$ cat src/rtl/dac_out_stage.sv
`default_nettype none
// ============================================================================
// Module  : dac_out_stage
// Purpose : DAC output stage with inverse-sinc/bypass, round+saturate, mute ramp,
//           offset-binary coding, underrun flag and clip counter.
// Rev     : 1.0
// ============================================================================
module dac_out_stage #(
  parameter int W            = 14,
  parameter int WC           = 12,
  parameter int C_EDGE       = -64,
  parameter int C_CENTER     = 1152,
  parameter int SHIFT        = 10,
  parameter int MUTE_STEPS   = 4,
  parameter int UNDERRUN_MAX = 16
) (
  input  logic         clk,
  input  logic         rst,
  input  logic [W-1:0] i_data,
  input  logic         val_in,
  input  logic         c_comp_dac,
  input  logic         c_mute,
  output logic [W-1:0] o_dac,
  output logic         val_out,
  output logic         underrun,
  output logic [15:0]  sat_cnt
);

  localparam int c_aw   = W + WC + 2;
  localparam int c_kw   = $clog2(MUTE_STEPS + 1);
  localparam int c_gw   = $clog2(UNDERRUN_MAX + 1);
  localparam int c_half = 1 << (SHIFT - 1);
  localparam int c_ymax = (1 << (W - 1)) - 1;
  localparam int c_ymin = -(1 << (W - 1));

  localparam logic signed [WC-1:0] c_edge   = WC'(C_EDGE);
  localparam logic signed [WC-1:0] c_center = WC'(C_CENTER);

  typedef enum logic [1:0] {
    ST_RUN   = 2'd0,
    ST_DOWN  = 2'd1,
    ST_MUTED = 2'd2,
    ST_UP    = 2'd3
  } state_e;

  // --------------------------------------------------------------------------
  // Stage 1: tap delay line; the path select rides along with each sample
  // --------------------------------------------------------------------------
  logic signed [W-1:0] x0_q, x1_q, x2_q;
  logic                comp_q;
  logic                v1_q;

  always_ff @(posedge clk) begin
    if (rst) begin
      x0_q   <= '0;
      x1_q   <= '0;
      x2_q   <= '0;
      comp_q <= 1'b0;
      v1_q   <= 1'b0;
    end else begin
      v1_q <= val_in;
      if (val_in) begin
        x0_q   <= i_data;
        x1_q   <= x0_q;
        x2_q   <= x1_q;
        comp_q <= c_comp_dac;
      end
    end
  end

  // --------------------------------------------------------------------------
  // Stage 2: 3-tap MAC, round half up, clip to the signed output range
  // --------------------------------------------------------------------------
  logic signed [c_aw-1:0] w_acc;
  logic signed [c_aw-1:0] w_rnd;
  logic signed [c_aw-1:0] w_shr;
  logic signed [W-1:0]    w_y;
  logic                   w_clip;

  always_comb begin
    w_acc  = (c_aw'(x0_q) + c_aw'(x2_q)) * c_aw'(c_edge)
           + c_aw'(x1_q) * c_aw'(c_center);
    w_rnd  = w_acc + c_aw'(c_half);
    w_shr  = w_rnd >>> SHIFT;
    w_y    = w_shr[W-1:0];
    w_clip = 1'b0;
    // Bypass taps the centre register so both paths share one group delay.
    if (!comp_q) begin
      w_y = x1_q;
    end else if (w_shr > c_aw'(c_ymax)) begin
      w_y    = W'(c_ymax);
      w_clip = 1'b1;
    end else if (w_shr < c_aw'(c_ymin)) begin
      w_y    = W'(c_ymin);
      w_clip = 1'b1;
    end
  end

  logic signed [W-1:0] y_q;
  logic                clip_q;
  logic                v2_q;

  always_ff @(posedge clk) begin
    if (rst) begin
      y_q    <= '0;
      clip_q <= 1'b0;
      v2_q   <= 1'b0;
    end else begin
      v2_q <= v1_q;
      if (v1_q) begin
        y_q    <= w_y;
        clip_q <= w_clip;
      end
    end
  end

  // --------------------------------------------------------------------------
  // Stage 3: mute ramp FSM. A change of c_mute takes effect on the same
  // output it is seen with; k is the shift applied to the next output.
  // --------------------------------------------------------------------------
  state_e              state_q, state_d;
  state_e              w_mode;
  logic [c_kw-1:0]     k_q, k_d;
  logic [c_kw-1:0]     w_k;
  logic signed [W-1:0] w_g;

  always_ff @(posedge clk) begin
    if (rst) begin
      state_q <= ST_RUN;
      k_q     <= '0;
    end else begin
      state_q <= state_d;
      k_q     <= k_d;
    end
  end

  always_comb begin
    w_mode  = state_q;
    w_k     = k_q;
    w_g     = y_q;
    state_d = state_q;
    k_d     = k_q;

    case (state_q)
      ST_RUN: begin
        if (c_mute) begin
          w_mode = ST_DOWN;
          w_k    = c_kw'(1);
        end
      end
      ST_DOWN: begin
        if (!c_mute) w_mode = ST_UP;
      end
      ST_MUTED: begin
        if (!c_mute) begin
          w_mode = ST_UP;
          w_k    = c_kw'(MUTE_STEPS);
        end
      end
      default: begin
        if (c_mute) w_mode = ST_DOWN;
      end
    endcase

    case (w_mode)
      ST_DOWN: begin
        w_g = y_q >>> w_k;
        if (v2_q) begin
          if (w_k == c_kw'(MUTE_STEPS)) begin
            state_d = ST_MUTED;
            k_d     = w_k;
          end else begin
            state_d = ST_DOWN;
            k_d     = w_k + c_kw'(1);
          end
        end
      end
      ST_UP: begin
        w_g = y_q >>> w_k;
        if (v2_q) begin
          if (w_k == c_kw'(1)) begin
            state_d = ST_RUN;
            k_d     = '0;
          end else begin
            state_d = ST_UP;
            k_d     = w_k - c_kw'(1);
          end
        end
      end
      ST_MUTED: begin
        w_g = '0;
      end
      default: begin
        w_g = y_q;
      end
    endcase
  end

  // --------------------------------------------------------------------------
  // Output register: offset-binary code, strobe, clip counter
  // --------------------------------------------------------------------------
  logic [W-1:0] o_dac_q;
  logic         val_out_q;
  logic [15:0]  sat_cnt_q;

  always_ff @(posedge clk) begin
    if (rst) begin
      o_dac_q   <= {1'b1, {(W-1){1'b0}}};
      val_out_q <= 1'b0;
      sat_cnt_q <= '0;
    end else begin
      val_out_q <= v2_q;
      if (v2_q) begin
        o_dac_q <= {~w_g[W-1], w_g[W-2:0]};
        if (clip_q && (sat_cnt_q != 16'hFFFF)) begin
          sat_cnt_q <= sat_cnt_q + 16'd1;
        end
      end
    end
  end

  // --------------------------------------------------------------------------
  // Underrun: idle-clock counter armed by the first sample after reset
  // --------------------------------------------------------------------------
  logic            armed_q;
  logic [c_gw-1:0] gap_q;
  logic            underrun_q;

  always_ff @(posedge clk) begin
    if (rst) begin
      armed_q    <= 1'b0;
      gap_q      <= '0;
      underrun_q <= 1'b0;
    end else if (val_in) begin
      armed_q <= 1'b1;
      gap_q   <= '0;
    end else if (armed_q && (gap_q != c_gw'(UNDERRUN_MAX))) begin
      gap_q <= gap_q + c_gw'(1);
      if (gap_q == c_gw'(UNDERRUN_MAX - 1)) begin
        underrun_q <= 1'b1;
      end
    end
  end

  assign o_dac    = o_dac_q;
  assign val_out  = val_out_q;
  assign underrun = underrun_q;
  assign sat_cnt  = sat_cnt_q;

endmodule
`default_nettype wire

$ cat config.mk
export PLATFORM = ihp-sg13g2
export DESIGN_NAME = dac_out_stage
export DESIGN_NICKNAME = d
export VERILOG_FILES = /design/src/rtl/dac_out_stage.sv
export SDC_FILE = /design/constraint.sdc
export NUM_CORES = 1
export LEC_CHECK = 0
export ABC_CLOCK_PERIOD_IN_PS = 4000
export BUFFER_PORTS_ARGS = -buffer_cell sg13g2_buf_2
export CAP_MARGIN = 30
export CORE_UTILIZATION = 62
export DETAILED_ROUTE_END_ITERATION = 16
export PLACE_DENSITY = 0.85
export SETUP_SLACK_MARGIN = 0.4
export SLEW_MARGIN = 20
export SYNTH_ARGS = -nofsm -noshare
export SYNTH_HDL_FRONTEND = slang
export SYNTH_SLANG_ARGS = --single-unit
$ cat constraint.sdc
create_clock -name clk -period 4 [get_ports clk]
set_input_delay 0.8 -clock clk [delete_from_list [all_inputs] [get_ports clk]]
set_output_delay 0.8 -clock clk [all_outputs]
set_load 0.02 [all_outputs]
$ cat ihp-sg13g2_excerpts/config.mk
# Some lines of ihp-sg13g2/config.mk
# A value set with ?= is a default, which the design's own settings replace.
export DONT_USE_CELLS += \
sg13g2_lgcp_1 \
sg13g2_sighold \
sg13g2_slgcp_1 \
sg13g2_dfrbp_2
export CORE_MARGIN ?= 17.5
export PLACE_DENSITY ?= 0.65
export MIN_ROUTING_LAYER    ?= Metal2
export MAX_ROUTING_LAYER    ?= Metal5
$ cat ihp-sg13g2_excerpts/tech.lef
# Some lines of ihp-sg13g2/lef/sg13g2_tech.lef
LAYER Metal2
  TYPE ROUTING ;
  DIRECTION VERTICAL ;
  PITCH 0.48 ;
  WIDTH 0.20 ;
END Metal2
LAYER Metal3
  TYPE ROUTING ;
  DIRECTION HORIZONTAL ;
  PITCH 0.42 ;
  WIDTH 0.20 ;
END Metal3
LAYER Metal4
  TYPE ROUTING ;
  DIRECTION VERTICAL ;
  PITCH 0.48 ;
  WIDTH 0.20 ;
END Metal4
LAYER Metal5
  TYPE ROUTING ;
  DIRECTION HORIZONTAL ;
  PITCH 0.42 ;
  WIDTH 0.20 ;
END Metal5
# Some lines of ihp-sg13g2/lef/sg13g2_stdcell.lef
SITE CoreSite
  CLASS CORE ;
  SIZE 0.48 BY 3.78 ;
END CoreSite
$ cat ihp-sg13g2_excerpts/setRC.tcl
# Some lines of ihp-sg13g2/setRC.tcl
# kohm/um and pF/um, for estimates until the routed wires are extracted.
set_layer_rc -layer Metal2 -resistance 2.53519E-03 -capacitance 1.69121E-04
set_layer_rc -layer Metal3 -resistance 1.54329E-03 -capacitance 1.82832E-04
set_layer_rc -layer Metal4 -resistance 6.31424E-04 -capacitance 1.66454E-04
set_layer_rc -layer Metal5 -resistance 6.84051E-04 -capacitance 8.57431E-05
set_wire_rc -signal -resistance 2.07259E-03 -capacitance 1.73072E-04
set_wire_rc -clock -resistance 2.48603E-03 -capacitance 1.44812E-04
$ cat ihp-sg13g2_excerpts/cells.lib
/* Parts of the Liberty data used for synthesis and timing (excerpt, values as in the source).
   Cells: for some kinds of gate, the type with the most instances after synthesis (run 1). It also
   covers part of the worst setup path after layout (run 1). Delay tables are given for some arcs of
   that path. Of an arc's conditions, only those that set its delay on the path are kept. The other
   tables are samples, cut to their first index points. Other cells, attributes and tables are
   omitted. */
/* ihp-sg13g2/lib/sg13g2_stdcell_typ_1p20V_25C.lib */
library (sg13g2_stdcell_typ_1p20V_25C) {
  delay_model : table_lookup;
  capacitive_load_unit (1,pf);
  leakage_power_unit : "1pW";
  time_unit : "1ns";
  voltage_unit : "1V";
  input_threshold_pct_fall : 50;
  input_threshold_pct_rise : 50;
  nom_temperature : 25;
  nom_voltage : 1.2;
  output_threshold_pct_fall : 50;
  output_threshold_pct_rise : 50;
  slew_lower_threshold_pct_fall : 20;
  slew_lower_threshold_pct_rise : 20;
  slew_upper_threshold_pct_fall : 80;
  slew_upper_threshold_pct_rise : 80;
  operating_conditions (sg13g2_stdcell_typ_1p20V_25C) {
    process : 1;
    temperature : 25;
    voltage : 1.2;
  }
  lu_table_template (TIMING_DELAY_7x7ds1) {
    variable_1 : input_net_transition;
    variable_2 : total_output_net_capacitance;
  }
  power_lut_template (passive_POWER_7x1ds1) {
    variable_1 : input_transition_time;
  }
  cell (sg13g2_a21oi_1) {
    area : 9.072;
    cell_leakage_power : 114.477;
    pin (Y) {
      direction : "output";
      function : "!((A1*A2)+B1)";
      max_capacitance : 0.3;
    }
    pin (A1) {
      direction : "input";
      capacitance : 0.00301392;
    }
    pin (A2) {
      direction : "input";
      capacitance : 0.00304949;
    }
    pin (B1) {
      direction : "input";
      capacitance : 0.00287829;
    }
  }
  cell (sg13g2_a221oi_1) {
    area : 14.5152;
    pin (Y) {
      direction : "output";
      function : "!((A1*A2)+(B1*B2)+C1)";
      max_capacitance : 0.3;
      timing () {
        related_pin : "A1";
        timing_sense : negative_unate;
        timing_type : combinational;
        when : "(A2 * !B1 * !B2 * !C1)";
        cell_fall (TIMING_DELAY_7x7ds1) {
          index_1 ("0.0186, 0.0966, 0.174, 0.3294, 0.6408, 1.263, 2.5074");
          index_2 ("0.001, 0.0234, 0.039, 0.0648, 0.108, 0.18, 0.3");
          values ( \
            "0.0513112, 0.151401, 0.216943, 0.323935, 0.502083, 0.797444, 1.28912", \
            "0.0874307, 0.193523, 0.25923, 0.36619, 0.54412, 0.839857, 1.33134", \
            "0.111719, 0.232021, 0.300224, 0.408135, 0.586031, 0.881494, 1.37388", \
            "0.147314, 0.294523, 0.372509, 0.488092, 0.669152, 0.964636, 1.45568", \
            "0.197578, 0.389442, 0.485829, 0.623048, 0.824796, 1.13196, 1.62447", \
            "0.264848, 0.524419, 0.650969, 0.827479, 1.07415, 1.42764, 1.95458", \
            "0.351872, 0.70733, 0.880998, 1.11602, 1.44133, 1.88687, 2.51316" \
          );
        }
      }
    }
    pin (A1) {
      direction : "input";
      capacitance : 0.00296655;
    }
    pin (A2) {
      direction : "input";
      capacitance : 0.00300247;
    }
    pin (B1) {
      direction : "input";
      capacitance : 0.00292453;
    }
    pin (B2) {
      direction : "input";
      capacitance : 0.00302059;
    }
    pin (C1) {
      direction : "input";
      capacitance : 0.0028559;
    }
  }
  cell (sg13g2_dfrbpq_1) {
    area : 48.9888;
    cell_leakage_power : 510.516;
    pin (Q) {
      direction : "output";
      function : "IQ";
      max_capacitance : 0.3;
    }
    pin (CLK) {
      direction : "input";
      capacitance : 0.00276968;
      internal_power () {
        rise_power (passive_POWER_7x1ds1) {
          index_1 ("0.0186, 0.0966");
          values ( \
            "0.0110468, 0.0106605" \
          );
        }
      }
    }
    pin (D) {
      direction : "input";
      capacitance : 0.00141962;
    }
    pin (RESET_B) {
      direction : "input";
      capacitance : 0.00508666;
    }
    ff (IQ,IQN) {
      clear : "RESET_B'";
      clocked_on : "CLK";
      next_state : "D";
    }
  }
  cell (sg13g2_mux2_1) {
    area : 18.144;
    pin (X) {
      direction : "output";
      function : "(!S*A0)+(S*A1)";
      max_capacitance : 0.3;
      timing () {
        related_pin : "S";
        timing_sense : negative_unate;
        timing_type : combinational;
        when : "(A0 * !A1)";
        cell_fall (TIMING_DELAY_7x7ds1) {
          index_1 ("0.0186, 0.0966, 0.174, 0.3294, 0.6408, 1.263, 2.5074");
          index_2 ("0.001, 0.0234, 0.039, 0.0648, 0.108, 0.18, 0.3");
          values ( \
            "0.138607, 0.204684, 0.240811, 0.299048, 0.395457, 0.555442, 0.821987", \
            "0.171992, 0.237997, 0.274246, 0.332492, 0.428918, 0.58914, 0.855724", \
            "0.193266, 0.259153, 0.295551, 0.353757, 0.450214, 0.610351, 0.876965", \
            "0.223782, 0.289763, 0.326061, 0.384371, 0.480781, 0.640974, 0.90745", \
            "0.268417, 0.334422, 0.370815, 0.429111, 0.525507, 0.685743, 0.952196", \
            "0.330238, 0.396961, 0.433315, 0.491585, 0.588106, 0.748273, 1.01484", \
            "0.412935, 0.481315, 0.517845, 0.576458, 0.672935, 0.833431, 1.0999" \
          );
        }
      }
    }
    pin (A0) {
      direction : "input";
      capacitance : 0.00278055;
    }
    pin (A1) {
      direction : "input";
      capacitance : 0.00288461;
    }
    pin (S) {
      direction : "input";
      capacitance : 0.00505031;
    }
  }
  cell (sg13g2_nand2_1) {
    area : 7.2576;
    cell_leakage_power : 81.2456;
    pin (Y) {
      direction : "output";
      function : "!(A*B)";
      max_capacitance : 0.3;
    }
    pin (A) {
      direction : "input";
      capacitance : 0.00288593;
    }
    pin (B) {
      direction : "input";
      capacitance : 0.00297812;
    }
  }
  cell (sg13g2_nor2_1) {
    area : 7.2576;
    cell_leakage_power : 82.9235;
    pin (Y) {
      direction : "output";
      function : "!(A+B)";
      max_capacitance : 0.3;
    }
    pin (A) {
      direction : "input";
      capacitance : 0.00304068;
    }
    pin (B) {
      direction : "input";
      capacitance : 0.00291906;
    }
  }
  cell (sg13g2_o21ai_1) {
    area : 9.072;
    cell_leakage_power : 126.64;
    pin (Y) {
      direction : "output";
      function : "!((A1+A2)*B1)";
      max_capacitance : 0.3;
    }
    pin (A1) {
      direction : "input";
      capacitance : 0.00337155;
    }
    pin (A2) {
      direction : "input";
      capacitance : 0.0033406;
    }
    pin (B1) {
      direction : "input";
      capacitance : 0.00320963;
    }
  }
  cell (sg13g2_or4_1) {
    area : 14.5152;
    pin (X) {
      direction : "output";
      function : "(A+B+C+D)";
      max_capacitance : 0.3;
      timing () {
        related_pin : "A";
        timing_sense : positive_unate;
        timing_type : combinational;
        cell_fall (TIMING_DELAY_7x7ds1) {
          index_1 ("0.0186, 0.0966, 0.174, 0.3294, 0.6408, 1.263, 2.5074");
          index_2 ("0.001, 0.0234, 0.039, 0.0648, 0.108, 0.18, 0.3");
          values ( \
            "0.186325, 0.273292, 0.314355, 0.376627, 0.47518, 0.635858, 0.90263", \
            "0.21251, 0.299456, 0.341238, 0.403, 0.501472, 0.662333, 0.928837", \
            "0.231399, 0.318971, 0.360401, 0.422785, 0.520952, 0.681753, 0.948369", \
            "0.259576, 0.349301, 0.391453, 0.454151, 0.552887, 0.713769, 0.980452", \
            "0.297874, 0.392412, 0.436033, 0.500334, 0.599201, 0.760749, 1.0277", \
            "0.342544, 0.448359, 0.494647, 0.560988, 0.661532, 0.823234, 1.09098", \
            "0.390952, 0.517973, 0.570618, 0.642783, 0.748923, 0.912335, 1.18113" \
          );
        }
      }
    }
    pin (A) {
      direction : "input";
      capacitance : 0.00258785;
    }
    pin (B) {
      direction : "input";
      capacitance : 0.00249715;
    }
    pin (C) {
      direction : "input";
      capacitance : 0.00246439;
    }
    pin (D) {
      direction : "input";
      capacitance : 0.00238229;
    }
  }
}
* Word level (Yosys, flattened, before mapping) *
Cells that the tools add are included.

storage, ports and cells
  word-level logic and storage cells = 75
  memory bits (writable) = 0
  register bits = 103
  memories = 0
  ROM bits = 0
  bits of input ports = 19
  latch bits = 0

operators by class
  eq/ne operators = 12
  div/mod/pow operators = 0
  order comparisons = 2
  reductions and logical operators = 10
  shift-type cells = 1
  add/subtract/negate cells = 8
  $mul = 1
  bitwise logic cells = 2
  muxes and demuxes = 23

operators with widths
  cell                                                             number
  two-way mux 14 bit                                               3
  adder 28 x 11 -> 28 bit, second input constant                   1
  adder 28 x 26 -> 28 bit                                          1
  case mux 14 bit (2 select lines)                                 1
  negator 15 -> 22 bit                                             1
  multiplier 14 x 5 -> 19 bit, second input constant               1
  greater-than comparator 18 x 14 -> 1 bit, second input constant  1
  < comparator 18 x 14 -> 1 bit, second input constant             1
  two-way mux 3 bit                                                6
  adder 16 x 1 -> 16 bit, second input constant                    1
  inequality test 16 bit, second input constant                    1
  adder 14 x 14 -> 15 bit                                          1
  two-way mux 2 bit                                                7
  >>> shifter 14 x 3 -> 14 bit                                     1
  case mux 3 bit (2 select lines)                                  2
  == test 2 bit, second input constant                             3
  AND reduction 3 bit                                              2
  OR reduction 2 bit                                               3
  adder 5 x 1 -> 5 bit, second input constant                      1
  == test 5 x 4 -> 1 bit, second input constant                    1
  inequality test 5 bit, second input constant                     1
  == test 2 x 1 -> 1 bit, second input constant                    2
  inequality test 2 bit, second input constant                     2
  case mux 2 bit (2 select lines)                                  1
  other kinds (10)                                                 14

* Logic depth before layout (Yosys ltp) *
Gate-level depths: netlist (run 1).

  depth in word-level cells = 8
  mapped depth = 21

* Least setup slack after synthesis (run 1) *
OpenSTA, ideal clock, no wires.

  path kind = flip-flop to flip-flop
  start point = register x0_q[2]
  end point = register y_q[5]
  period minus slack after synthesis = 2.651 ns
  data required time = 3.864 ns
  arrival time = 2.515 ns
  path slack = 1.349 ns
  cell stages (with the launch flop) = 21
  setup time = 0.136 ns
  cells stage by stage = dfrbpq_1 -> xnor2_1 -> buf_2 -> a21oi_2 -> or2_1 -> buf_2 -> a21o_2 -> buf_8 -> a221oi_1 -> xnor2_1 -> a221oi_1 -> a21o_2 -> buf_8 -> nand3_1 -> buf_4 -> a221oi_1 -> a221oi_1 -> o21ai_1 -> buf_8 -> a221oi_1 -> nor4_2

between the ends
  longest elaborated chain between the ends = 8
  elaborated cells between the ends (all ways) = 9

ends and longest elaborated chain
  item                           RTL line  text
  from (decl)                    49        logic signed [W-1:0] x0_q, x1_q, x2_q;
  from (signal assigned)         63        x0_q <= i_data;
  adder 14 x 14 -> 15 bit *      81        w_acc = (c_aw'(x0_q) + c_aw'(x2_q)) * c_aw'(c_edge)
  negator 15 -> 22 bit *         81
  adder 28 x 26 -> 28 bit *      82        + c_aw'(x1_q) * c_aw'(c_center);
  adder 28 x 11 -> 28 bit *      83        w_rnd = w_acc + c_aw'(c_half);
  < comparator 18 x 14 -> 1 bit  93        end else if (w_shr < c_aw'(c_ymin)) begin
  two-way mux 14 bit             93
  two-way mux 14 bit *           90        end else if (w_shr > c_aw'(c_ymax)) begin
  two-way mux 14 bit *           88        if (!comp_q) begin
  to (signal assigned)           111       y_q <= w_y;
  to (decl)                      99        logic signed [W-1:0] y_q;

Mark *: on every way between the ends. The rest lies on a longest branch, timed or not.
A chain may end at the register's enable or synchronous reset.

* Worst setup path after layout (run 1) *
  start point = register x0_q[4]
  end point = register y_q[7]

The elaborated chain is that of the path after synthesis.

* The excerpt's cells in the synthesized netlist (run 1) *
instances and area
  library cell                   number  total area (um^2)
  nand2_1                        141     1023.3
  a21oi_1                        105     952.6
  dfrbpq_1                       103     5045.8
  nor2_1                         102     740.3
  o21ai_1                        86      780.2
  a221oi_1                       41      595.1
  mux2_1                         35      635.0
  or4_1                          7       101.6
  types not in the excerpt (29)  608     6425.7
  total                          1228    16299.6

* Worst setup path after layout (run 1), arc by arc *
With extracted wires. A load is pins plus wire; the timer also models wire resistance, so a delay can differ from the table's value at that load.

launch
  path kind = flip-flop to flip-flop
  clock arrival at the launching flip-flop = 0.2914 ns

arcs
  library cell  arc       transitions   input wire delay (ns)  input transition (ns)  fanout  load (pF)  cell delay (ns)  arrival at the output (ns)
  dfrbpq_1      CLK to Q  rise to rise  0.0000                 0.0307                 3       0.0149     0.2026           0.4940
  buf_1         A to X    rise to rise  0.0002                 0.0689                 7       0.0344     0.1677           0.6618
  xnor2_1       B to Y    rise to rise  0.0002                 0.1455                 2       0.0100     0.1471           0.8091
  mux2_1        S to X    rise to fall  0.0000                 0.1279                 2       0.0096     0.2058           1.0149
  mux2_1        A0 to X   fall to fall  0.0001                 0.0534                 1       0.0062     0.1285           1.1435
  o21ai_1       A2 to Y   fall to rise  0.0001                 0.0439                 7       0.0366     0.3187           1.4622
  a221oi_1      A1 to Y   rise to fall  0.0006                 0.3817                 3       0.0132     0.2402           1.7030
  or4_1         A to X    fall to fall  0.0002                 0.1799                 1       0.0065     0.2541           1.9572
  xnor2_1       B to Y    fall to fall  0.0001                 0.0526                 2       0.0101     0.1234           2.0807
  a21oi_1       B1 to Y   fall to rise  0.0001                 0.0796                 2       0.0080     0.1092           2.1899
  nand3_1       B to Y    rise to fall  0.0000                 0.0968                 4       0.0181     0.1888           2.3788
  a221oi_1      B1 to Y   fall to rise  0.0003                 0.1704                 2       0.0114     0.2378           2.6169
  a221oi_1      A1 to Y   rise to fall  0.0001                 0.2022                 1       0.0047     0.1387           2.7557
  o21ai_1       A1 to Y   fall to rise  0.0000                 0.1063                 6       0.0217     0.2471           3.0028
  buf_1         A to X    rise to rise  0.0002                 0.2422                 7       0.0287     0.1993           3.2024
  nor2_1        B to Y    rise to fall  0.0002                 0.1240                 2       0.0070     0.0700           3.2726
  a221oi_1      A1 to Y   fall to rise  0.0000                 0.0530                 1       0.0027     0.1345           3.4072

end of the path
  arrival time = 3.4072 ns
  data required time = 4.1563 ns
  path slack = 0.7491 ns

==> results by group, run 1 <==
Worst setup path
  – Reg-to-Reg End: y_q[7]
  – CP Capture Type: register
  – Critical Path Fanout Max: 7
  – Critical path arrival: 3.41 ns
  – Reg-to-reg critical path startpoint: x0_q[4]
  – Worst setup path start: x0_q[4]
  – CP Launch Type: register
  – Reg2reg setup slack: 0.75 ns
  – Critical-path top delay cell: o21ai_1
  – Most frequent CP cell: a221oi_1
  – Worst Path Required: 4.16 ns
  – Worst Path Class, Setup: reg -> reg
  – Top cell family by delay on the critical path: compound AO/OA/AOI/OAI gates
  – CP Cell Sequence: buf_1 > xnor2_1 > mux2_1 > mux2_1 > o21ai_1 > a221oi_1 > or4_1 > xnor2_1 > a21oi_1 > nand3_1 > a221oi_1 > a221oi_1 > o21ai_1 > buf_1 > nor2_1 > a221oi_1
  – Crit-path max cell delay: 0.32 ns
  – R2R cell count: 16
  – Crit path buffers/inverters: 2

Yosys
  – YS warnings: 1
  – Top cell type's share of synthesized area: 30.96%
  – Most common cell in the netlist: nand2_1
  – Mean Syn Cell Area: 13.27 sq um
  – Primary FF master, synth: dfrbpq_1
  – Synth Instances: 1228
  – Syn Std Cell Area: 0.01630 sq mm
  – Seq/Total Area, Yosys: 30.96%
  – Distinct cell type count after synthesis: 37
  – Post-synth top cells: 141 x nand2_1, 105 x a21oi_1, 103 x dfrbpq_1, 102 x nor2_1, 86 x o21ai_1
  – Yosys top cell by area: dfrbpq_1
  – Number of synthesized register bits: 103
  – Top cells by area, synth: dfrbpq_1 31%, nand2_1 6.3%, xnor2_1 6.2%

Timing
  – Minimum clock period: 3.251 ns
  – Worst slew pin tran: 0.4569 ns
  – TNS Setup: 0 ns
  – Final hold vios: 0
  – RSZ-0062 raised after global routing: no
  – Fmax: 307.6 MHz
  – Final worst-path cycle share: 81.27%
  – Setup Viol. Count Final: 0
  – Slew HR: 81.78%
  – Worst Skew: 0.01211 ns
  – Max-slew violation count: 0
  – Max-fanout violation count: 1

Cells and area
  – Ant diodes: 0
  – Multi-input combinational cell area: 0.009972 sq mm
  – Share of cells above drive strength 1: 5.870%
  – Fin nets: 1392
  – Layout area overhead: 10.05%
  – Layout Cells excl Fill: 1380
  – Register Area: 0.005046 sq mm
  – Layout fillers: 1261

Clocking
  – H-tree Lvls: 4
  – Clock tree buffer depth: 2
  – Clock buffer count from CTS: 17
  – TritonCTS clock tree: built
  – Worst-Skew Late Latency: 0.30 ns
  – Root buffer cell: buf_8
  – Sink Count: 103
  – Clock slew at reported path FFs: 0.03 ns
  – Post-CTS Resized: 0

Global routing
  – Number of global-route vias before repair: 8235
  – Grt ovf: 0
  – Initial antenna violation count: 0
  – First-pass GRT wire length: 48840 um
  – Pin count of the biggest net entering global routing: 17
  – GRT Total Usage: 10.14%

Placement
  – Inst Count DP: 1343
  – HPWL after detailed placement: 23240 um
  – GP Congestion: 0.4805
  – I/O Buffers: 50

Status
  – Status: complete, but fails checks
  – Violated checks: max-fanout violations

Power and ir drop
  – Leakage: 569.1 nW
  – Clk network pwr share: 31.5%
  – Sequential power share: 50.2%
  – VDD IR-drop max: 0.002550 V
  – Sw frac: 21.81%
  – Gate power share: 18.4%
  – Pint: 2.256 mW
  – Cell area power density: 160.9 mW/mm^2
  – Switch Pwr: 0.6296 mW

Min path
  – Path category of the worst min-delay check: reg -> reg
  – Hold EP: val_out
  – Hold path depth: 2
  – Hold_sp: v2_q

Floorplanning
  – Inserted tap cell count: 0
  – Die height: 197.1 um
  – Initial Utilization: 63.47%
  – Core box area: 0.02568 sq mm
  – Die X-Extent: 197.1 um
  – I/O Pins: 51
  – Cell Rows: 42
  – Die area: 0.03887 sq mm

Drt
  – Initial drt markers: 634
  – DR pass1 iterations: 5
  – Wire per inst: 21.34 um
  – DR vias: 8759
  – Antenna Violating Nets Remaining: 0
  – Via density: 6.347
  – Post-Route WL: 29450 um
  – Drt drc: 0

Job
  – Max-Cap Viols: 0
layout make-up:
class	count	area share (%)
multi-input combinational	962	55.59
sequential	103	28.13
timing repair buffer	147	6.483
clock buffer	17	4.177
tie	103	4.167
inverter	39	1.183
clock inverter	9	0.2731
cell families after synthesis:
group,count (synthesis),share of synthesized area (%)
other,1,0.04453
buffers and inverters,162,7.825
muxes,42,5.421
xor gates and xnor gates,98,8.727
AOI/OAI and AO/OA,284,18.11
and+or+nand+nor,538,28.92
DFF,103,30.96
routing by layer:
metal / global-route usage (%) / up-vias / wire (um)
Metal2: 27.08 / 3914 / 15830
Metal4: 0.1368 / 2 / 1608
Metal5: 0 / - / 18
Metal1: - / 4519 / -
Metal3: 14.72 / 324 / 12000
cells in the final DEF (no fill, tap or decap), drive strengths merged, types with 14 or more instances in the layout:
cell / synthesis / routed
buf: 123 / 164
nand2: 142 / 142
a21oi: 108 / 108
dfrbpq: 103 / 103
tiehi: 1 / 103
nor2: 103 / 103
o21ai: 86 / 86
xnor2: 70 / 70
nand2b: 52 / 52
nor3: 51 / 51
inv: 39 / 48
nand3: 44 / 44
a221oi: 41 / 41
mux2: 36 / 36
and2: 30 / 30
or2: 28 / 28
xor2: 28 / 28
a22oi: 25 / 25
a21o: 24 / 24
nor4: 17 / 17
nand4: 15 / 15
nor2b: 14 / 14
worst register-to-register path: stages (launching register included):
cell      delay, ns
dfrbpq_1       0.20
buf_1          0.17
xnor2_1        0.15
mux2_1         0.21
mux2_1         0.13
o21ai_1        0.32
a221oi_1       0.24
or4_1          0.25
xnor2_1        0.12
a21oi_1        0.11
nand3_1        0.19
a221oi_1       0.24
a221oi_1       0.14
o21ai_1        0.25
buf_1          0.20
nor2_1         0.07
a221oi_1       0.13
metrics by stage:
step	area, sq um	setup slack, ns	util, %	hold slack (ns)	power [mW]
2_1_floorplan	17040	1.349	-	0.2811	1.895
3_3_place_gp	17060	0.7715	66.43	0.2953	1.960
5_1_grt	17940	0.4599	69.85	0.3232	2.999
4_1_cts	17860	0.6449	69.54	0.3019	2.894
6_report	17940	0.7491	69.85	0.3010	2.886
3_5_place_dp	17060	0.6478	66.43	0.2947	1.974
what timing repair did:
action / in CTS / in global routing
setup endpoints to repair: 0 / 8
hold buffers: 0 / 0
setup buffers: 0 / 11
hold endpoints to repair: 0 / 0
state kept, by name, summed over array words and instances (netlist names):
name and flops:
k_q 3, y_q 14, v1_q 1, state_q 2, sat_cnt 16, val_out 1, o_dac 14, gap_q 5
x0_q 14, underrun 1, x1_q 14, x2_q 14, armed_q 1, v2_q 1, clip_q 1, comp_q 1
how the worst max path moves through the flow:
stage,endpoint,slack (ns),depth (start not counted)
2_1_floorplan,y_q[5],1.35,20
3_3_place_gp,y_q[8],0.77,15
3_5_place_dp,y_q[7],0.65,16
4_1_cts,y_q[7],0.64,16
5_1_grt,y_q[0],0.46,17
6_report,y_q[7],0.75,16
power groups by stage:
stage	combinational (mW)	clock, mW	sequential [mW]
6_report	0.530	0.908	1.45
3_5_place_dp	0.512	0	1.46
3_3_place_gp	0.500	0	1.46
4_1_cts	0.516	0.930	1.45
2_1_floorplan	0.445	0	1.45
5_1_grt	0.581	0.966	1.45
No activity file was read; power rests on OpenSTA's default activity.
==> run 2, diff against run 1 <==
--- a/config.mk
+++ b/config.mk
@@ -5,12 +5,13 @@
 export SDC_FILE = /design/constraint.sdc
 export NUM_CORES = 1
 export LEC_CHECK = 0
-export ABC_CLOCK_PERIOD_IN_PS = 4000
+export ABC_AREA = 1
+export ABC_CLOCK_PERIOD_IN_PS = 3300
 export BUFFER_PORTS_ARGS = -buffer_cell sg13g2_buf_2
 export CAP_MARGIN = 30
 export CORE_UTILIZATION = 62
 export DETAILED_ROUTE_END_ITERATION = 16
-export PLACE_DENSITY = 0.85
+export PLACE_DENSITY = 0.86
 export SETUP_SLACK_MARGIN = 0.4
 export SLEW_MARGIN = 20
 export SYNTH_ARGS = -nofsm -noshare
==> constraint.sdc (replaced) <==
create_clock -name clk -period 3.3 [get_ports clk]
set_input_delay 0.66 -clock clk [delete_from_list [all_inputs] [get_ports clk]]
set_output_delay 0.66 -clock clk [all_outputs]
set_load 0.02 [all_outputs]
==> results by group, run 2 <==
Global routing
  – First-pass GRT wire length: 39670 um (-19%)
  – GRT Total Usage: 10.10% (-0.038 points)
  – Pin count of the biggest net entering global routing: 17 (unchanged)
  – Initial antenna violation count: 0 (unchanged)
  – Number of global-route vias before repair: 6606 (-20%)
  – Grt ovf: 0 (unchanged)

Min path
  – Hold_sp: x2_q[0]
  – Path category of the worst min-delay check: reg -> reg
  – Hold path depth: 2 (unchanged)
  – Hold EP: x2_q[0]

Drt
  – Post-route Metal2 wirelength: 13720 um (-13%)
  – Initial drt markers: 433 (-32%)
  – Wire length on Metal3: 9244 um (-23%)
  – DR vias: 7047 (-20%)
  – Wire per inst: 20.01 um (-6.3%)
  – Antenna Violating Nets Remaining: 0 (unchanged)
  – Via density: 5.633 (-11%)
  – Metal4 Wirelength: 2039 um (+27%)
  – DR pass1 iterations: 5 (unchanged)
  – Post-Route WL: 25030 um (-15%)
  – Drt drc: 0 (unchanged)

Worst setup path
  – CP Capture Type: register
  – Worst Path Class, Setup: reg -> reg
  – Critical Path Fanout Max: 8 (+1)
  – Worst setup path start: x1_q[2]
  – Reg-to-Reg End: y_q[3]
  – Crit-path max cell delay: 0.22 ns (-0.10 ns)
  – Critical path arrival: 3.35 ns (-0.06 ns)
  – Worst Path Required: 3.48 ns (-0.68 ns)
  – Top cell family by delay on the critical path: simple AND/OR/NAND/NOR gates
  – Critical-path top delay cell: dfrbpq_2
  – R2R cell count: 30 (+14)
  – CP Launch Type: register
  – Reg-to-reg critical path startpoint: x1_q[2]
  – Crit path buffers/inverters: 4 (+2)
  – Reg2reg setup slack: 0.13 ns (-0.62 ns)
  – Most frequent CP cell: nand2_2

Clocking
  – Clock buffer count from CTS: 17 (unchanged)
  – Clock tree buffer depth: 2 (unchanged)
  – Root buffer cell: buf_8
  – TritonCTS clock tree: built
  – H-tree Lvls: 4 (unchanged)
  – Worst-Skew Late Latency: 0.30 ns (about the same)
  – Sink Count: 103 (unchanged)
  – Clock slew at reported path FFs: 0.03 ns (about the same)

Cells and area
  – Share of cells above drive strength 1: 15.91% (+10 points)
  – Most frequent cells in the layout: 164 x nand2_1, 120 x buf_1, 107 x inv_1
  – Fin nets: 1263 (-9.3%)
  – Layout fillers: 894 (-29%)
  – Layout area overhead: 20.32%
  – Finished Cell Area: 0.01571 sq mm (-12%)
  – Layout Cells excl Fill: 1251 (-9.3%)
  – Number of flip-flops in the largest register: 16 (unchanged)
  – Ant diodes: 0 (unchanged)
  – Fin util: 75.68% (+5.8 points)
  – Register Area: 0.005059 sq mm (+0.25%)
  – Commonest non-fill, non-tap cell in the layout: nand2_1
  – Multi-input combinational cell area: 0.007100 sq mm (-29%)

Timing
  – Slew HR: 85.80% (+4.0 points)
  – Max-fanout violation count: 1 (unchanged)
  – Worst slew pin tran: 0.3560 ns (-0.1009 ns)
  – Final hold vios: 0 (unchanged)
  – Final WS setup: 0.1306 ns (-0.6185 ns)
  – Fmax: 315.5 MHz (+2.6%)
  – Minimum clock period: 3.169 ns (-0.08147 ns)
  – RSZ-0062 raised after global routing: yes
  – Setup Viol. Count Final: 0 (unchanged)
  – Worst Skew: 0.007130 ns (-0.004977 ns)
  – Max-slew violation count: 0 (unchanged)
  – Final worst-path cycle share: 96.04% (+15 points)

Placement
  – Pre-CTS setup slack: 0.05354 ns (-0.5943 ns)
  – Cell Area, Placed: 0.01407 sq mm (-18%)
  – Inst Count DP: 1141 (-15%)
  – GP Congestion: 0.4797 (-0.17%)
  – HPWL after detailed placement: 16870 um (-27%)
  – I/O Buffers: 50 (unchanged)

Yosys
  – Top cell type's share of synthesized area: 38.66% (+7.7 points)
  – Syn Std Cell Area: 0.01305 sq mm (-20%)
  – Seq/Total Area, Yosys: 38.66% (+7.7 points)
  – Post-synth top cells: 186 x nand2_1, 103 x dfrbpq_1, 99 x inv_1, 93 x o21ai_1, 81 x a21oi_1
  – Number of synthesized register bits: 103 (unchanged)
  – Most common cell in the netlist: nand2_1
  – Primary FF master, synth: dfrbpq_1
  – Synth Instances: 994 (-19%)
  – Mean Syn Cell Area: 13.13 sq um (-1.1%)
  – Yosys top cell by area: dfrbpq_1
  – YS warnings: 1 (unchanged)
  – Top cells by area, synth: dfrbpq_1 39%, nand2_1 10%, o21ai_1 6.5%
  – Distinct cell type count after synthesis: 31 (-16%)

Floorplanning
  – Cell Rows: 38 (-9.5%)
  – I/O Pins: 51 (unchanged)
  – Die height: 180.1 um (-8.6%)
  – Initial Utilization: 62.90% (-0.58 points)
  – Die area: 0.03243 sq mm (-17%)
  – Die X-Extent: 180.1 um (-8.6%)
  – Core box area: 0.02075 sq mm (-19%)
  – Inserted tap cell count: 0 (unchanged)

Job
  – Max-Cap Viols: 0 (unchanged)

Status
  – Violated checks: max-fanout violations
  – Status: complete, but fails checks

Power and ir drop
  – Leakage: 418.0 nW (-27%)
  – Total Power: 3.625 mW (+26%)
  – Cell area power density: 230.8 mW/mm^2 (+43%)
  – VDD IR-drop max: 0.007784 V (+210%)
## run 2: layout make-up
cell class | count | area share, %
clock buffer | 17 | 4.771
clock inverter | 9 | 0.3119
inverter | 101 | 3.535
multi-input combinational | 740 | 45.21
sequential | 103 | 32.21
tie | 103 | 4.760
timing repair buffer | 178 | 9.208
## run 2: cell families (layout without fill, tap and decap cells)
logic type	Yosys count	after routing	synth area share [%]
AO/OA/AOI/OAI	199	199	14.61
XOR/XNOR	84	84	9.341
buffers and inverters	150	305	8.049
flip-flops	103	103	38.66
multiplexers	1	1	0.1390
other	1	103	0.05560
AND/OR/NAND/NOR	456	456	29.15
## run 2: worst max path at each step
stage,to,slack (ns),cells past startpoint
after global placement,y_q[1],0.24,30
after CTS,y_q[3],0.37,34
final,y_q[3],0.13,30
after floorplan,clip_q,0.57,35
after detailed placement,y_q[3],0.05,30
after global routing,y_q[10],-0.11,37
## run 2: metrics by stage
step	setup TNS, ns	hold slack (ns)
CTS	0	0.2912
detailed placement	0	0.2820
finish	0	0.2907
global route	-1.150	0.3028
floorplan	0	0.2645
global placement	0	0.2764
## run 2: power breakdown
part	internal, mW	total (mW)	switching [mW]
clock	0.734	1.11	0.380
combinational	0.305	0.755	0.450
sequential	1.73	1.76	0.0219
total	2.77	3.62	0.852
## run 2: per-layer routing
layer   up-vias  part of all wire [%]  GRT usage (%)
Metal2     3056                    55          28.12
Metal3      331                    37          13.66
Metal1     3658                     -              -
Metal5        -                 0.084              0
Metal4        2                   8.1         0.4129
## run 2: tightest hold or removal path: cells and delay by family, from the launching register on
kind / cells / cell delay (ns)
AOI/OAI and AO/OA: 1 / 0.04
and+or+nand+nor: 1 / 0.04
DFF: 1 / 0.18
## run 2: what timing repair did
item | 4_1_cts | 5_1_grt
hold buffers | 0 | 0
setup buffers | 57 | 27
endpoints found under the setup margin | 15 | 15
pin swaps | 34 | 35
gates resized for setup | 27 | 28
==> run 3, diff against run 2 <==
==> constraint.sdc (replaced) <==
create_clock -name clk -period 3.3 [get_ports clk]
set_input_delay 0.33 -clock clk [delete_from_list [all_inputs] [get_ports clk]]
set_output_delay 0.33 -clock clk [all_outputs]
set_load 0.02 [all_outputs]
==> results by group, run 3 (synthesis gave the netlist of run 2 again) <==
Floorplanning
  – Die X-Extent: 180.1 um (unchanged)
  – Inserted tap cell count: 0 (unchanged)
  – Core box area: 0.02075 sq mm (unchanged)
  – Die height: 180.1 um (unchanged)
  – Die area: 0.03243 sq mm (unchanged)
  – Initial Utilization: 62.90% (unchanged)
  – Cell Rows: 38 (unchanged)
  – I/O Pins: 51 (unchanged)

Timing
  – Fmax: 304.1 MHz (-3.6%)
  – Setup Viol. Count Final: 0 (unchanged)
  – Worst slew pin tran: 0.3558 ns (-0.0001876 ns)
  – Slew HR: 85.81% (about the same)
  – TNS Setup: 0 ns (unchanged)
  – Final worst-path cycle share: 99.64% (+3.6 points)
  – RSZ-0062 raised after global routing: yes
  – Final hold vios: 0 (unchanged)
  – Final WS setup: 0.01187 ns (-0.1187 ns)
  – Minimum clock period: 3.288 ns (+0.1187 ns)
  – Max-fanout violation count: 1 (unchanged)
  – Worst Skew: 0.01193 ns (+0.004800 ns)
  – Max-slew violation count: 0 (unchanged)

Worst setup path
  – Crit-path max cell delay: 0.20 ns (-0.02 ns)
  – Worst Path Required: 3.46 ns (-0.02 ns)
  – R2R cell count: 35 (+17%)
  – CP Capture Type: register
  – Reg-to-reg critical path startpoint: x0_q[1]
  – Critical path arrival: 3.45 ns (+0.10 ns)
  – CP Launch Type: register
  – Reg2reg setup slack: 0.01 ns (-0.12 ns)
  – Worst Path Class, Setup: reg -> reg
  – Most frequent CP cell: nand2_2
  – Reg-to-Reg End: y_q[7]
  – Critical-path top delay cell: dfrbpq_2
  – Critical Path Fanout Max: 8 (unchanged)

Global routing
  – Initial antenna violation count: 0 (unchanged)
  – First-pass GRT wire length: 41900 um (+5.6%)
  – GRT Total Usage: 10.69% (+0.59 points)
  – Pin count of the biggest net entering global routing: 17 (unchanged)
  – Grt ovf: 0 (unchanged)
  – Number of global-route vias before repair: 6786 (+2.7%)

Min path
  – Hold path depth: 3 (+1)
  – Hold EP: comp_q
  – Path category of the worst min-delay check: in -> reg
  – Hold_sp: c_comp_dac

Drt
  – DR vias: 7320 (+3.9%)
  – Drt drc: 0 (unchanged)
  – Post-Route WL: 26810 um (+7.1%)
  – DR pass1 iterations: 4 (-1)
  – Via density: 5.777 (+2.6%)
  – Wire per inst: 21.16 um (+5.8%)
  – Antenna Violating Nets Remaining: 0 (unchanged)
  – Initial drt markers: 469 (+8.3%)

Cells and area
  – Most frequent cells in the layout: 169 x nand2_1, 121 x buf_1, 108 x inv_1
  – Layout area overhead: 22.00%
  – Fin nets: 1279 (+1.3%)
  – Share of cells above drive strength 1: 16.02% (+0.11 points)
  – Number of flip-flops in the largest register: 16 (unchanged)
  – Commonest non-fill, non-tap cell in the layout: nand2_1
  – Layout fillers: 870 (-2.7%)
  – Layout Cells excl Fill: 1267 (+1.3%)
  – Ant diodes: 0 (unchanged)

Clocking
  – TritonCTS clock tree: built
  – Root buffer cell: buf_8
  – Worst-Skew Late Latency: 0.30 ns (about the same)
  – H-tree Lvls: 4 (unchanged)
  – Clock buffer count from CTS: 17 (unchanged)
  – Clock tree buffer depth: 2 (unchanged)
  – Sink Count: 103 (unchanged)
  – Clock slew at reported path FFs: 0.03 ns (about the same)

Power and ir drop
  – Cell area power density: 233.8 mW/mm^2 (+1.3%)
  – Leakage: 412.7 nW (-1.3%)
  – VDD IR-drop max: 0.007261 V (-6.7%)

Placement
  – I/O Buffers: 50 (unchanged)
  – Inst Count DP: 1141 (unchanged)
  – Pre-CTS setup slack: 0.08309 ns (+0.02955 ns)
  – HPWL after detailed placement: 17140 um (+1.6%)
  – GP Congestion: 0.4797 (unchanged)

Job
  – Max-Cap Viols: 0 (unchanged)

Status
  – Violated checks: max-fanout violations
  – Status: complete, but fails checks
## run 3: cell count changes in the layout (fill, tap and decap cells not counted), sizes merged
| cell | previous run | this run |
|---|---|---|
| buf | 195 | 211 |
## run 3: area by class of cell
cell class	count	area [sq um]	share of cell area (%)
clock buffer	17	749.3	4.705
multi-input combinational	740	7065	44.37
inverter	101	553.4	3.475
clock inverter	9	48.99	0.3076
timing repair buffer	194	1704	10.70
tie	103	747.5	4.694
sequential	103	5057	31.75
## run 3: critical path: cells and delay by family, from the launching register on
kind / cells / cell delay [ns]
xor gates and xnor gates: 2 / 0.24
and+or+nand+nor: 23 / 1.69
buffers and inverters: 5 / 0.48
DFF: 1 / 0.20
AOI/OAI and AO/OA: 5 / 0.51
## run 3: metal layers
layer   routed length [um]  GRT usage [%]
Metal3                9623          13.69
Metal2               14650          30.67
Metal4                2515         0.5231
Metal5                  21              0
## run 3: per-stage QoR
stage	total power [mW]	area, sq um	utilization (%)	hold WS [ns]
CTS	3.595	15620	75.28	0.1735
global placement	2.352	14070	67.80	0.2764
floorplan	2.292	13790	-	0.2645
global route	3.861	15930	76.74	0.1604
finish	3.724	15930	76.74	0.1958
detailed placement	2.368	14070	67.80	0.2820
## run 3: what timing repair did
action | 4_1_cts | 5_1_grt
resized for setup | 24 | 41
setup endpoints to repair | 15 | 15
pin swaps | 31 | 28
setup buffers | 90 | 10
hold buffers | 0 | 0
## run 3: where the power goes
group / internal (mW) / switching (mW)
combinational: 0.366 / 0.481
clock: 0.734 / 0.388
sequential: 1.73 / 0.0220
total: 2.83 / 0.891
## run 3: worst max path at each step
stage,cells after the start,end,slack (ns),start
after CTS,35,y_q[10],0.38,x0_q[2]
after global routing,35,y_q[7],-0.26,x0_q[2]
after global placement,30,y_q[1],0.24,x0_q[1]
after floorplan,35,clip_q,0.57,x0_q[1]
after detailed placement,30,y_q[5],0.08,x0_q[1]
final,35,y_q[7],0.01,x0_q[1]
